`config.mk`:
```
export PLATFORM = ihp-sg13g2
export DESIGN_NAME = cdb_arbiter
export DESIGN_NICKNAME = d
export VERILOG_FILES = /design/src/rtl/cdb_arbiter.sv
export SDC_FILE = /design/constraint.sdc
export NUM_CORES = 1
export LEC_CHECK = 0
export BUFFER_PORTS_ARGS = -buffer_cell sg13g2_buf_2
export CORE_MARGIN = 20
export CORE_UTILIZATION = 47
export CTS_BUF_LIST = sg13g2_buf_8
export DETAILED_ROUTE_END_ITERATION = 16
export GPL_TIMING_DRIVEN = 0
export PLACE_DENSITY_LB_ADDON = 0.08
export REMOVE_ABC_BUFFERS = 1
export SLEW_MARGIN = 20
export SYNTH_ARGS = -nofsm -noshare
export SYNTH_HDL_FRONTEND = slang
export SYNTH_SLANG_ARGS = --single-unit
```
`constraint.sdc`:
```
create_clock -name clk_in -period 1.35 [get_ports clk_in]
set_input_delay 0.0675 -clock clk_in [delete_from_list [all_inputs] [get_ports clk_in]]
set_output_delay 0.0675 -clock clk_in [all_outputs]
set_load 0.005 [all_outputs]
```
`src/rtl/cdb_arbiter.sv`:
```
// Common-data-bus arbiter: picks one completed functional-unit result per cycle
// and broadcasts it to the ROB and reservation stations, with round-robin or fixed priority.
module cdb_arbiter #(
  parameter int NUM_FU       = 4,
  parameter int DATA_WIDTH   = 32,
  parameter int ROB_IX_WIDTH = 3,
  parameter int RR_MODE      = 1
) (
  input  logic                           clk_in,
  input  logic                           rst_in,
  input  logic [NUM_FU-1:0]              fu_valid_in,
  input  logic [NUM_FU*ROB_IX_WIDTH-1:0] fu_rob_ix_in,
  input  logic [NUM_FU*DATA_WIDTH-1:0]   fu_data_in,
  input  logic                           flush_in,
  output logic [NUM_FU-1:0]              fu_read_out,
  output logic                           cdb_valid_out,
  output logic [ROB_IX_WIDTH-1:0]        cdb_rob_ix_out,
  output logic [DATA_WIDTH-1:0]          cdb_value_out,
  output logic [$clog2(NUM_FU)-1:0]      grant_ix_out
);

  localparam int IX_W = $clog2(NUM_FU);

  logic [NUM_FU-1:0]       mask;
  logic [NUM_FU-1:0]       eligible;
  logic [NUM_FU-1:0]       grant_oh;
  logic [IX_W-1:0]         rr_ptr;
  logic [IX_W-1:0]         win_ix;
  logic [IX_W-1:0]         next_ptr;
  logic                    win_found;
  logic [ROB_IX_WIDTH-1:0] win_rob_ix;
  logic [DATA_WIDTH-1:0]   win_data;

  // The channel granted last edge is masked because its FU cannot yet have
  // reacted to the read pulse; without this it would be broadcast twice.
  assign eligible = fu_valid_in & ~mask;

  // Winner search: start at rr_ptr (round-robin) or at 0 (fixed priority),
  // ascending with wrap-around; first eligible channel wins.
  always_comb begin
    logic [IX_W-1:0] cand;
    // NOTE: every combinational output gets a default before any branch so no
    // path leaves it unassigned, which would otherwise infer a latch.
    win_found = 1'b0;
    win_ix    = '0;
    cand      = '0;
    for (int k = 0; k < NUM_FU; k++) begin
      if (RR_MODE != 0) begin
        cand = IX_W'((int'(rr_ptr) + k) % NUM_FU);
      end else begin
        cand = IX_W'(k);
      end
      if (!win_found && eligible[cand]) begin
        win_found = 1'b1;
        win_ix    = cand;
      end
    end
  end

  // Field mux for the winning channel, using constant slices per channel.
  always_comb begin
    win_rob_ix = '0;
    win_data   = '0;
    for (int k = 0; k < NUM_FU; k++) begin
      if (win_ix == IX_W'(k)) begin
        win_rob_ix = fu_rob_ix_in[k*ROB_IX_WIDTH +: ROB_IX_WIDTH];
        win_data   = fu_data_in[k*DATA_WIDTH +: DATA_WIDTH];
      end
    end
  end

  assign grant_oh = {{(NUM_FU-1){1'b0}}, 1'b1} << win_ix;
  assign next_ptr = (win_ix == IX_W'(NUM_FU - 1)) ? '0 : win_ix + 1'b1;

  // Reset beats flush, flush beats any request. Broadcast fields hold when idle.
  always_ff @(posedge clk_in) begin
    // NOTE: registered state uses non-blocking assignments so every flop
    // samples pre-edge values, independent of statement order.
    if (rst_in) begin
      fu_read_out    <= '0;
      cdb_valid_out  <= 1'b0;
      cdb_rob_ix_out <= '0;
      cdb_value_out  <= '0;
      grant_ix_out   <= '0;
      mask           <= '0;
      rr_ptr         <= '0;
    end else if (flush_in || !win_found) begin
      fu_read_out   <= '0;
      cdb_valid_out <= 1'b0;
      mask          <= '0;
    end else begin
      fu_read_out    <= grant_oh;
      cdb_valid_out  <= 1'b1;
      cdb_rob_ix_out <= win_rob_ix;
      cdb_value_out  <= win_data;
      grant_ix_out   <= win_ix;
      mask           <= grant_oh;
      if (RR_MODE != 0) begin
        rr_ptr <= next_ptr;
      end
    end
  end

  // Simulation-only protocol properties on the read pulse.
  a_read_onehot : assert property (@(posedge clk_in) disable iff (rst_in)
    $onehot0(fu_read_out));
  a_read_no_repeat : assert property (@(posedge clk_in) disable iff (rst_in)
    (fu_read_out & $past(fu_read_out)) == '0);
  a_valid_matches_read : assert property (@(posedge clk_in) disable iff (rst_in)
    cdb_valid_out == (fu_read_out != '0));

endmodule

```
# == Word-level counts from Yosys, hierarchy flattened ==
# Cells that the tools add are included.
# word_totals
register_bits,44
out_inout_bits,42
elab_cells,56
# op_classes
n_addsub,4
order_cmp,4
eq_ne,3
shifts,1
n_mux,26
n_bitwise,2
reduce_logical,10
# op_table
operator,count
2-to-1 mux 32 bit,4
less-than comparator 2 x 3 -> 1 bit (second input constant),4
2-to-1 mux 3 bit,4
2-to-1 mux 2 bit,5
2-to-1 mux 1 bit,9
binary-select mux 1 bit (select 2 bit),4
adder 2 x 1 -> 2 bit (second input constant),2
adder 2 bit (second input constant),2
AND 4 bit,1
== test 2 bit (second input constant),2
zero test 1 bit,4
NOT 4 bit,1
left shift 1 x 2 -> 4 bit (first input constant),1
logical AND 1 bit,3
== test 2 x 1 -> 1 bit (second input constant),1
zero test 2 bit,1
OR reduction 2 bit,1
logical OR 1 bit,1

# == Longest topological paths before layout ==
# Gate-level depths: netlist of the first run.
# logic_depth
depth_word,19
depth_mapped,8
depth_no_buf,5

# == Least setup slack after synthesis of the first run ==
# Ideal clock, no wire load.
# synth_path
path_type,flip-flop to flip-flop
from,register mask[3]
to,register cdb_rob_ix_out[0]
setup_ns,0.119
arrival_time_ns,1.084
t_required_ns,1.231
slack_ns,0.147
path_stages_with_launch,8
path_buffers,2
synth_period_minus_slack_ns,1.203
path_cell_list,dfrbpq_1 nand2b_2 and2_1 a221oi_1 buf_2 buf_8 mux4_1 a21o_1
# synth_via
elab_chain_cells,19
# synth_rtl
element,line,rtl
from (decl),24,logic [NUM_FU-1:0] mask;
from (signal assigned),97,mask <= grant_oh;
NOT 4 bit (*),36,assign eligible = fu_valid_in & ~mask;
AND 4 bit (*),36,
binary-select mux 1 bit (select 2 bit),53,if (!win_found && eligible[cand]) begin
2-to-1 mux 1 bit (implied by the code),53,
2-to-1 mux 1 bit,53,
zero test 1 bit,53,
logical AND 1 bit,53,
2-to-1 mux 1 bit,53,
zero test 1 bit,53,
logical AND 1 bit,53,
2-to-1 mux 1 bit,53,
zero test 1 bit,53,
logical AND 1 bit,53,
2-to-1 mux 2 bit,53,
zero test 2 bit,65,if (win_ix == IX_W'(k)) begin
2-to-1 mux 3 bit (4 in a row),65,
to (signal assigned),94,cdb_rob_ix_out <= win_rob_ix;
to (decl),17,"output logic [ROB_IX_WIDTH-1:0] cdb_rob_ix_out,"
# Every way passes the cells marked *; elsewhere a longest branch is shown, timed or not. The select of a mux whose other input is x is not followed.
# A chain may end at the register's enable or synchronous reset.

# == Worst setup path in the final report of the first run ==
# layout_path
from,register mask[3]
to,register cdb_value_out[19]
# layout_via
elab_chain_cells,19
# layout_rtl
element,line,rtl
NOT 4 bit (*),36,
AND 4 bit (*),36,
binary-select mux 1 bit (select 2 bit),53,
2-to-1 mux 1 bit (implied by the code),53,
2-to-1 mux 1 bit,53,
zero test 1 bit,53,
logical AND 1 bit,53,
2-to-1 mux 1 bit,53,
zero test 1 bit,53,
logical AND 1 bit,53,
2-to-1 mux 1 bit,53,
zero test 1 bit,53,
logical AND 1 bit,53,
2-to-1 mux 2 bit,53,
zero test 2 bit,65,
2-to-1 mux 32 bit (4 in a row),65,
to (signal assigned),95,cdb_value_out <= win_data;
to (decl),18,"output logic [DATA_WIDTH-1:0] cdb_value_out,"
# Marked as above.

==> results of run 1 <==
## stage by stage
step | TNS, ns | util (%) | cells
floorplan | -76.88 | - | 243
global placement | -112.64 | 66.5 | 431
detailed placement | -13.17 | 68.2 | 454
CTS | -0.372 | 73.2 | 477
global route | -2.75 | 77.7 | 502
finish | -0.0676 | 77.7 | 502
## sequential cells by signal, summed over array words and instances (netlist names)
signal,count
cdb_valid_out,1
rr_ptr,2
grant_ix_out,2
mask,4
cdb_rob_ix_out,3
cdb_value_out,32
## per-layer routing
metal	vias up	routed length, um
Metal5	-	0
Metal4	0	379
Metal3	63	6210
Metal2	1136	8240
Metal1	1413	-
## timing repair
item | CTS | global route
pin swaps | 2 | 2
setup buffers | 10 | 25
hold buffers | 0 | 0
setup endpoints to repair | 35 | 35
gates resized for setup | 39 | 29
## layout by cell type (no fill, tap or decap)
cell type	n
a21o_1	37
inv_2	1
buf_16	6
buf_1	24
nand4_1	1
a21oi_1	8
buf_8	22
a21oi_2	1
nor4_1	1
nor2_1	3
tiehi	44
a22oi_1	4
nor3_1	2
o21ai_1	7
and2_1	37
nand2b_1	2
buf_2	201
a221oi_1	1
nor2b_1	2
and2_2	1
inv_1	9
and3_1	1
dfrbpq_1	44
nand2b_2	3
nand2_1	3
buf_4	2
mux4_1	35
## how the worst max path moves through the flow
stage	startpoint	endpoint	slack [ns]	cells past startpoint
floorplan	mask[3]$_SDFF_PP0_	cdb_rob_ix_out[0]$_SDFFE_PP0N_	-2.09	5
global placement	mask[3]$_SDFF_PP0_	cdb_value_out[3]$_SDFFE_PP0N_	-3.02	5
detailed placement	mask[3]$_SDFF_PP0_	cdb_value_out[19]$_SDFFE_PP0N_	-0.63	8
CTS	mask[3]$_SDFF_PP0_	cdb_value_out[14]$_SDFFE_PP0N_	-0.03	9
global route	mask[1]$_SDFF_PP0_	cdb_value_out[19]$_SDFFE_PP0N_	-0.12	9
finish	mask[3]$_SDFF_PP0_	cdb_value_out[19]$_SDFFE_PP0N_	-0.02	9
## kinds of logic after synthesis
logic type,Yosys count,share of synthesized area [%]
AND/OR/NAND/NOR,56,10.3
multiplexers,35,26.5
flip-flops,44,42.8
other,1,0.144
AO/OA/AOI/OAI,58,13.5
buffers and inverters,24,6.84
## power groups by stage
stage	clock network, W	registers [W]	logic, W
final	0.000833	0.00196	0.00111
after detailed placement	0	0.00197	0.000886
after floorplan	0	0.00197	0.000701
after global routing	0.000897	0.00197	0.00118
after CTS	0.000848	0.00196	0.000972
after global placement	0	0.00197	0.00107
## worst max-delay path, cell delays in order, from the launching register on
cell	delay [ns]
dfrbpq_1	0.18
nand2b_2	0.14
and2_1	0.09
a221oi_1	0.12
buf_2	0.14
buf_8	0.10
buf_16	0.07
buf_16	0.07
mux4_1	0.23
a21o_1	0.12
## layout make-up
type	instances	area share (%)
flip-flops and latches	44	27.3
tie cells	44	4.05
inverters	6	0.437
multi-input cells	149	32.2
repair buffers	246	33.0
clock buffers	9	2.69
clock inverters	4	0.276
==> impl_results.md, run 1 <==
- Worst Tran Pin Value: 0.173 ns
- Power per cell area: 495 nW/um^2
- Die H: 144 um
- Multi-input gate area: 2530 um^2
- Core box area: 10100 um^2
- GRT Util Overall: 9.29%
- Final instance area: 7880 um^2
- Setup WS post-layout: -0.0200 ns
- Placement row count: 26
- Slew Limit Fails: 0
- Ys flop type: dfrbpq_1
- Post-synthesis register bit count: 44
- GR Util Metal3: 14.1%
- Sw Ratio: 19.2%
- Initial Utilization: around 50%
- Type of origin of the critical path: flip-flop
- Cells on Worst Hold Path: 2
- Sequential fraction of design power: 50.2%
- Final setup viols: 5
- CTS Root Cell: buf_8
- Gate power share: 28.5%
- GRT overflow: 0
- Critical Path RT: approximately 1.4 ns
- Int Pwr: 0.00316 W
- Worst-case hold path end point: grant_ix_out[1]$_SDFFE_PP0N_
- Clock latency on the worst-skew pair: 0.17 ns
- Max-fanout violation count: 0
- Area Growth Syn to Fin: 56.4%
- CTS tree: done
- Worst slew margin: between 90 and 100%
- FF+latch area: 2160 um^2
- Synth Warn #: 1
- Most common cell in the netlist: dfrbpq_1
- Max Fclk: 730 MHz
- Synthesized cell area: 5040 um^2
- First-pass GRT wire length: 20100 um
- R2R cell count: 9
- Vias in the first global route: 2712
- Power Total: a little under 0.004 W
- Worst slack, placed: -0.629 ns
- Commonest cells in the netlist: dfrbpq_1, and2_1, a21o_1, mux4_1, a21oi_1
- Area post-placement: slightly below 7000 um^2
- Tap cells: 0
- Boundary pin count: between 150 and 200
- Fin crit share: 101%
- Area contributors post-synth: dfrbpq_1, mux4_1, a21o_1
- Final Routed Wirelength: 14800 um
- Metal2 Usage GRT: 24.2%
- Yosys top cell by area: dfrbpq_1
- Clk slew on worst S/H paths: 0.03 ns
- DP Wirelength: between 10000 and 15000 um
- N_diodes: 0
- CP max FO: 8
- Worst reg2reg path endpoint: cdb_value_out[19]$_SDFFE_PP0N_
- Die Area: 20600 um^2
- Post-DR wirelength/cell: 29.5 um
- CTS buffer count: 9
- Routed Antenna Nets: 0
- Clock power frac: 21.3%
- Final hold viol count: 0
- Synth top area share: 42.8%
- Critical Path AT: 1.42 ns
- Vias: 2612
- Drt initial violations: 111
- CP Capture Type: flip-flop
- Worst hold path type: in2reg
- Violated checks: setup timing
- First-pass DRT Iterations: 4
- Remaining DRCs: 0
- Register-to-register setup slack: -0.02 ns
- Top Usage Layer GRT: Metal2
- Avg Inst Size Synth: approximately 23 um^2
- Clock buffer depth: 2
- Initial antenna violation count: 0
- Critical R2R Launch: mask[3]$_SDFF_PP0_
- Peak VDD IR: around 12 mV
- FILL cells: 412
- CTS sink count: 44
- Die width: 144 um
- Proportion of layout cells with a drive suffix above 1: a little under half
- Gpl congestion: 0.617
- Leak pwr: between 200 and 250 nW
- CP Class: reg2reg
- Post-layout net count: 647
- Layout Skew: about 0.0024 ns
- Min Hold Slack: 0.0468 ns
- Drt via density: about 5.2
- Number of port buffers: 188
- NetSw: 0.000748 W
- Metal4 Usage GRT: 0%
- Status: finished with violations
- Max_cap viols: 0
- Largest net degree at the start of global routing: 9
- Cell count after synthesis: roughly 220
- Htree depth: 3
- HP Start: rst_in
- RSZ-0062 raised after global routing: yes
- Synth unique cells: 25
- Final worst path period need: 1.37 ns
- Sequential fraction of the synthesis area: 42.8%
(Power assumes the default switching activity.)
==> run 2, diff against run 1 <==
Settings changed: ABC_AREA from default to 1, CORE_UTILIZATION 47 to 50, PLACE_DENSITY from default to 0.84, PLACE_DENSITY_LB_ADDON 0.08 to default, SLEW_MARGIN 20 to 5.
==> impl_results.md, run 2 <==
- Status: finished with violations (unchanged)
- Violated checks: setup timing (unchanged)
- GRT overflow: 0 (unchanged)
- Max Fclk: 575 MHz (was 730 MHz)
- Proportion of layout cells with a drive suffix above 1: 43.3% (was 47.2%)
- Synth top area share: 34.2% (was 42.8%)
- Post-synthesis register bit count: 44 (unchanged)
- CTS Root Cell: buf_8 (unchanged)
- N_diodes: 0 (unchanged)
- Yosys top cell by area: dfrbpq_1 (unchanged)
- Slew Limit Fails: 0 (unchanged)
- Clock buffer depth: 2 (unchanged)
- Final worst path period need: 1.74 ns (was 1.37 ns)
- Most common cell after layout, fill and taps aside: buf_2 (unchanged)
- Final hold viol count: 0 (unchanged)
- Htree depth: 3 (unchanged)
- Final core occ: 81.9% (was 77.7%)
- Metal2 wire length: 11700 um (was 8240 um)
- Initial antenna violation count: 0 (unchanged)
- Tap cells: 0 (unchanged)
- CTS buffer count: 9 (unchanged)
- Sequential fraction of the synthesis area: 34.2% (was 42.8%)
- Ys flop type: dfrbpq_1 (unchanged)
- Cell count after synthesis: 495 (was 218)
- First-pass DRT Iterations: 4 (unchanged)
- Final Routed Wirelength: 21400 um (was 14800 um)
- Die width: 152 um (was 144 um)
- RSZ-0062 raised after global routing: yes (unchanged)
- Type of origin of the critical path: flip-flop (unchanged)
- Drt initial violations: 321 (was 111)
- FILL cells: 500 (was 412)
- CP Capture Type: flip-flop (unchanged)
- DP Wirelength: 16500 um (was 11900 um)
- Max_cap viols: 0 (unchanged)
- Max-fanout violation count: 0 (unchanged)
- Most common cell in the netlist: nand3_1 (was dfrbpq_1)
- Drt via density: 5.61 (was 5.20)
- FF+latch area: 2160 um^2 (about the same)
- Post-layout net count: 944 (was 647)
- Number of port buffers: 188 (unchanged)
- Largest net degree at the start of global routing: 9 (unchanged)
- Placement row count: 28 (was 26)
- Fin crit share: 129% (was 101%)
- Largest regs: cdb_value_out: 32 flops, mask: 4 flops, cdb_rob_ix_out: 3 flops (unchanged)
- Wire length on Metal3: 8050 um (was 6210 um)
- Commonest cells after routing, fill and taps aside: buf_2, nand3_1, nor2b_1 (was buf_2, dfrbpq_1, tiehi)
- Die Area: 23200 um^2 (was 20600 um^2)
- Multi-input gate area: 3580 um^2 (was 2530 um^2)
- Die H: 152 um (was 144 um)
- Boundary pin count: 189 (unchanged)
- Critical Path AT: 1.78 ns (was 1.42 ns)
- Area post-placement: 8250 um^2 (was 6910 um^2)
- Worst slew margin: 90.3% (was 93.1%)
- Final setup viols: 43 (was 5)
- Area contributors post-synth: dfrbpq_1, nand3_1, nor2b_1 (was dfrbpq_1, mux4_1, a21o_1)
- Core box area: 11800 um^2 (was 10100 um^2)
- Gpl congestion: 0.611 (was 0.617)
- Largest reg by FF count: cdb_value_out (unchanged)
- GRT Util Overall: 12.1% (was 9.29%)
- CP Class: reg2reg (unchanged)
- CTS sink count: 44 (unchanged)
- CP max FO: 8 (unchanged)
- Final instance area: 9700 um^2 (was 7880 um^2)
- Clock latency on the worst-skew pair: 0.18 ns (was 0.17 ns)
- Commonest cells in the netlist: nand3_1, nor2b_1, nand2_1, a21oi_1, dfrbpq_1 (was dfrbpq_1, and2_1, a21o_1, mux4_1, a21oi_1)
- Post-DR wirelength/cell: 26.8 um (was 29.5 um)
- Clk slew on worst S/H paths: 0.03 ns (about the same)
- CTS tree: done (unchanged)
- Area Growth Syn to Fin: 53.9% (was 56.4%)
- Worst hold path type: in2reg (unchanged)
- First-pass GRT wire length: 31300 um (was 20100 um)
- Vias in the first global route: 4366 (was 2712)
- Routed Antenna Nets: 0 (unchanged)
- Top sig layer: Metal5 (was Metal4)
- DR WL Metal4: 1630 um (was 379 um)
- Synth unique cells: 26 (was 25)
- Vias: 4481 (was 2612)
- Critical Path RT: 1.39 ns (was 1.40 ns)
- CTS hold repair buffers: 0 (unchanged)
- Synth Warn #: 1 (unchanged)
- Initial Utilization: 53.2% (was 49.7%)
- Largest register FFs: 32 (unchanged)
- Setup WS post-layout: -0.389 ns (was -0.0200 ns)
- Layout Skew: 0.00715 ns (was 0.00240 ns)
- Avg Inst Size Synth: 12.7 um^2 (was 23.1 um^2)
- Synthesized cell area: 6300 um^2 (was 5040 um^2)
- Worst Tran Pin Value: 0.243 ns (was 0.173 ns)
- Remaining DRCs: 0 (unchanged)
## run 2: cells by family (layout without fill, tap and decap cells)
group           after synthesis  in the layout  share of synthesized area (%)
compound gates               59             59                           8.72
buf+inv                      81            342                           12.1
other cells                   1             44                          0.115
xor+xnor                      2              2                          0.461
flops                        44             44                           34.2
simple gates                308            308                           44.4
## run 2: cell type report
cell class              count  area share, %
clock inverters             4          0.225
clock buffers               9           2.19
inverters                  45           2.75
tie cells                  44           3.29
multi-input cells         369           36.9
repair buffers            284           32.4
flip-flops and latches     44           22.3
## run 2: worst max-delay path: stages (launching register included)
cell and delay, ns:
dfrbpq_2 0.20, buf_8 0.09, inv_8 0.03, nand3_1 0.07, nand2_2 0.07, nor2_2 0.11
nand4_1 0.23, nor2b_2 0.16, buf_8 0.09, buf_16 0.08, nor2_2 0.08, buf_2 0.10
buf_8 0.09, a21oi_2 0.05, nor2b_1 0.08, nor2b_1 0.07
## run 2: per-layer routing
metal   up-vias  global-route usage [%]
Metal4        2                   0.470
Metal3      276                    16.1
Metal2     1996                    34.1
Metal1     2207                       -
Metal5        -                       0
## run 2: path summary, 6_finish.rpt
path	start	end	slack, ns	depth (start not counted)
min reg2reg	grant_ix_out[1]$_SDFFE_PP0N_	grant_ix_out[1]$_SDFFE_PP0N_	0.33	2
max	rr_ptr[0]$_SDFFE_PP0N_	cdb_value_out[11]$_SDFFE_PP0N_	-0.39	15
max reg2reg	rr_ptr[0]$_SDFFE_PP0N_	cdb_value_out[11]$_SDFFE_PP0N_	-0.39	15
min	fu_data_in[97]	cdb_value_out[1]$_SDFFE_PP0N_	0.17	5
## run 2: metrics by stage
stage	setup WS, ns	setup TNS [ns]	cells	hold WS [ns]
floorplan	-0.966	-34.81	502	0.120
global placement	-1.85	-68.15	690	0.290
detailed placement	-1.03	-38.22	750	0.305
CTS	-0.287	-9.48	789	0.152
global route	-0.504	-17.87	799	0.155
finish	-0.389	-13.20	799	0.167
## run 2: repair_timing
item	4_1_cts	5_1_grt
pin swaps	11	15
gates resized for setup	102	55
setup buffers	48	16
endpoints found under the setup margin	44	43
Power of run 2 is left out: the tool's default activity adds up to more than one toggle a clock period on the data nets, which glitch-free logic cannot reach.
==> run 3, diff against run 2 <==
Settings changed: CELL_PAD_IN_SITES_DETAIL_PLACEMENT from default to 1, CELL_PAD_IN_SITES_GLOBAL_PLACEMENT from default to 2, CORE_MARGIN 20 to 22, CORE_UTILIZATION 50 to 28, PLACE_DENSITY 0.84 to default, PLACE_DENSITY_LB_ADDON from default to 0.1, SKIP_LAST_GASP from default to 1.
==> impl_results.md, run 3 (synthesized netlist as in run 2, its figures left out) <==
- Clk slew on worst S/H paths: 0.03 ns (about the same)
- Vias: 4076 (was 4481)
- FILL cells: 1682 (was 500)
- Type of origin of the critical path: flip-flop (unchanged)
- Setup TNS: -11.84 ns (was -13.20 ns)
- Worst Tran Pin Value: 0.242 ns (was 0.243 ns)
- Layout Skew: 0.00224 ns (was 0.00715 ns)
- DP Wirelength: 19600 um (was 16500 um)
- Clock buffer depth: 2 (unchanged)
- Number of port buffers: 188 (unchanged)
- Drt via density: 5.06 (was 5.61)
- First-pass GRT wire length: 34900 um (was 31300 um)
- Initial Utilization: 28.5% (was 53.2%)
- Placement row count: 39 (was 28)
- Worst slack, placed: -1.27 ns (was -1.03 ns)
- Final worst path period need: 1.70 ns (was 1.74 ns)
- Status: finished with violations (unchanged)
- Violated checks: setup timing (unchanged)
- Setup WS post-layout: -0.349 ns (was -0.389 ns)
- Largest reg by FF count: cdb_value_out (unchanged)
- CP max FO: 8 (unchanged)
- Critical Path AT: 1.76 ns (was 1.78 ns)
- CTS sink count: 44 (unchanged)
- Post-Place Cells: 744 (was 750)
- Critical Path RT: 1.41 ns (was 1.39 ns)
- N_diodes: 0 (unchanged)
- Max Fclk: 589 MHz (was 575 MHz)
- Area Growth Syn to Fin: 57.3% (was 53.9%)
- CP Capture Type: flip-flop (unchanged)
- HP Start: fu_data_in[104] (was fu_data_in[97])
- Boundary pin count: 189 (unchanged)
- CTS tree: done (unchanged)
- Slew Limit Fails: 0 (unchanged)
- Largest net degree at the start of global routing: 9 (unchanged)
- Largest register FFs: 32 (unchanged)
- Final instance area: 9910 um^2 (was 9700 um^2)
- Critical R2R Launch: rr_ptr[0]$_SDFFE_PP0N_ (unchanged)
- CP Class: reg2reg (unchanged)
- Tap cells: 0 (unchanged)
- Most common cell after layout, fill and taps aside: buf_2 (unchanged)
- Worst slew margin: 90.3% (about the same)
- Drt initial violations: 140 (was 321)
- Final Routed Wirelength: 24200 um (was 21400 um)
- RSZ-0062 raised after global routing: yes (unchanged)
- Die H: 194 um (was 152 um)
- Remaining DRCs: 0 (unchanged)
- Largest regs: cdb_value_out: 32 flops, mask: 4 flops, cdb_rob_ix_out: 3 flops (unchanged)
- Routed Antenna Nets: 0 (unchanged)
- Final hold viol count: 0 (unchanged)
- Core box area: 22100 um^2 (was 11800 um^2)
- Post-Layout Cell Count: 805 (was 799)
- Clock latency on the worst-skew pair: 0.18 ns (about the same)
- Vias in the first global route: 4558 (was 4366)
- Initial antenna violation count: 0 (unchanged)
- Gpl congestion: 0.571 (was 0.611)
- Area post-placement: 8210 um^2 (was 8250 um^2)
- GRT overflow: 0 (unchanged)
- Max_cap viols: 0 (unchanged)
- Post-layout net count: 950 (was 944)
- Commonest cells after routing, fill and taps aside: buf_2, nand3_1, nor2b_1 (unchanged)
- Crit path launch: rr_ptr[0]$_SDFFE_PP0N_ (unchanged)
- CTS Root Cell: buf_8 (unchanged)
- CTS hold repair buffers: 0 (unchanged)
- Fin crit share: 126% (was 129%)
- Final setup viols: 42 (was 43)
- Proportion of layout cells with a drive suffix above 1: 45.3% (was 43.3%)
- Worst hold path type: in2reg (unchanged)
- Htree depth: 3 (unchanged)
- GRT Util Overall: 8.58% (was 12.1%)
- First-pass DRT Iterations: 4 (unchanged)
- Die width: 194 um (was 152 um)
- Die Area: 37600 um^2 (was 23200 um^2)
- CTS buffer count: 9 (unchanged)
- Max-fanout violation count: 0 (unchanged)
- Post-DR wirelength/cell: 30.0 um (was 26.8 um)
[run 3: cell types whose count changed in the layout (fill, tap and decap cells not counted), sizes merged]
cell / change
buf: +6
[run 3: metrics by stage]
step                utilization, %  hold WS, ns
floorplan                        -        0.120
global placement              35.4        0.290
detailed placement            37.2        0.300
CTS                           43.4        0.150
global route                  44.9        0.161
finish                        44.9        0.164
[run 3: area by class of cell]
type / instances / area (um^2) / share of cell area [%]
clock buffer: 9 / 212 / 2.14
clock inverter: 4 / 21.8 / 0.220
inverter: 45 / 263 / 2.65
multi-input combinational: 369 / 3610 / 36.4
sequential: 44 / 2160 / 21.8
tie: 44 / 319 / 3.22
timing repair buffer: 290 / 3330 / 33.6
[run 3: path summary, 6_finish.rpt]
check,end,slack [ns],depth (start not counted)
worst max-delay path,cdb_value_out[22]$_SDFFE_PP0N_,-0.35,20
worst min-delay path,cdb_value_out[8]$_SDFFE_PP0N_,0.16,5
worst min register to register,grant_ix_out[1]$_SDFFE_PP0N_,0.32,2
worst max register to register,cdb_value_out[22]$_SDFFE_PP0N_,-0.35,20
[run 3: routing by layer]
metal	vias to the layer above	wire length (um)	track usage (%)
Metal2	1808	13800	22.6
Metal3	51	9950	12.7
Metal1	2217	-	-
Metal4	0	457	0.109
Metal5	-	0	0
[run 3: worst max-delay path: stages (launching register included)]
cell and delay (ns):
dfrbpq_2 0.19, buf_8 0.09, inv_8 0.03, nand3_1 0.05, nand2_2 0.07, nor2_2 0.11, inv_2 0.07, nor2_2 0.05
nand2_1 0.06, nand2_2 0.04, nand2_2 0.10, buf_8 0.11, buf_8 0.08, buf_8 0.09, nand2_2 0.04, buf_8 0.09
buf_16 0.08, nor2b_2 0.03, nor2_2 0.05, nor2b_2 0.12, nor2b_2 0.04
[run 3: what timing repair did]
item,CTS,global route
pin swaps,16,16
gates cloned,0,0
setup buffers,37,17
resized for setup,144,39
setup endpoints to repair,44,43
Power of run 3 is left out for the same reason.
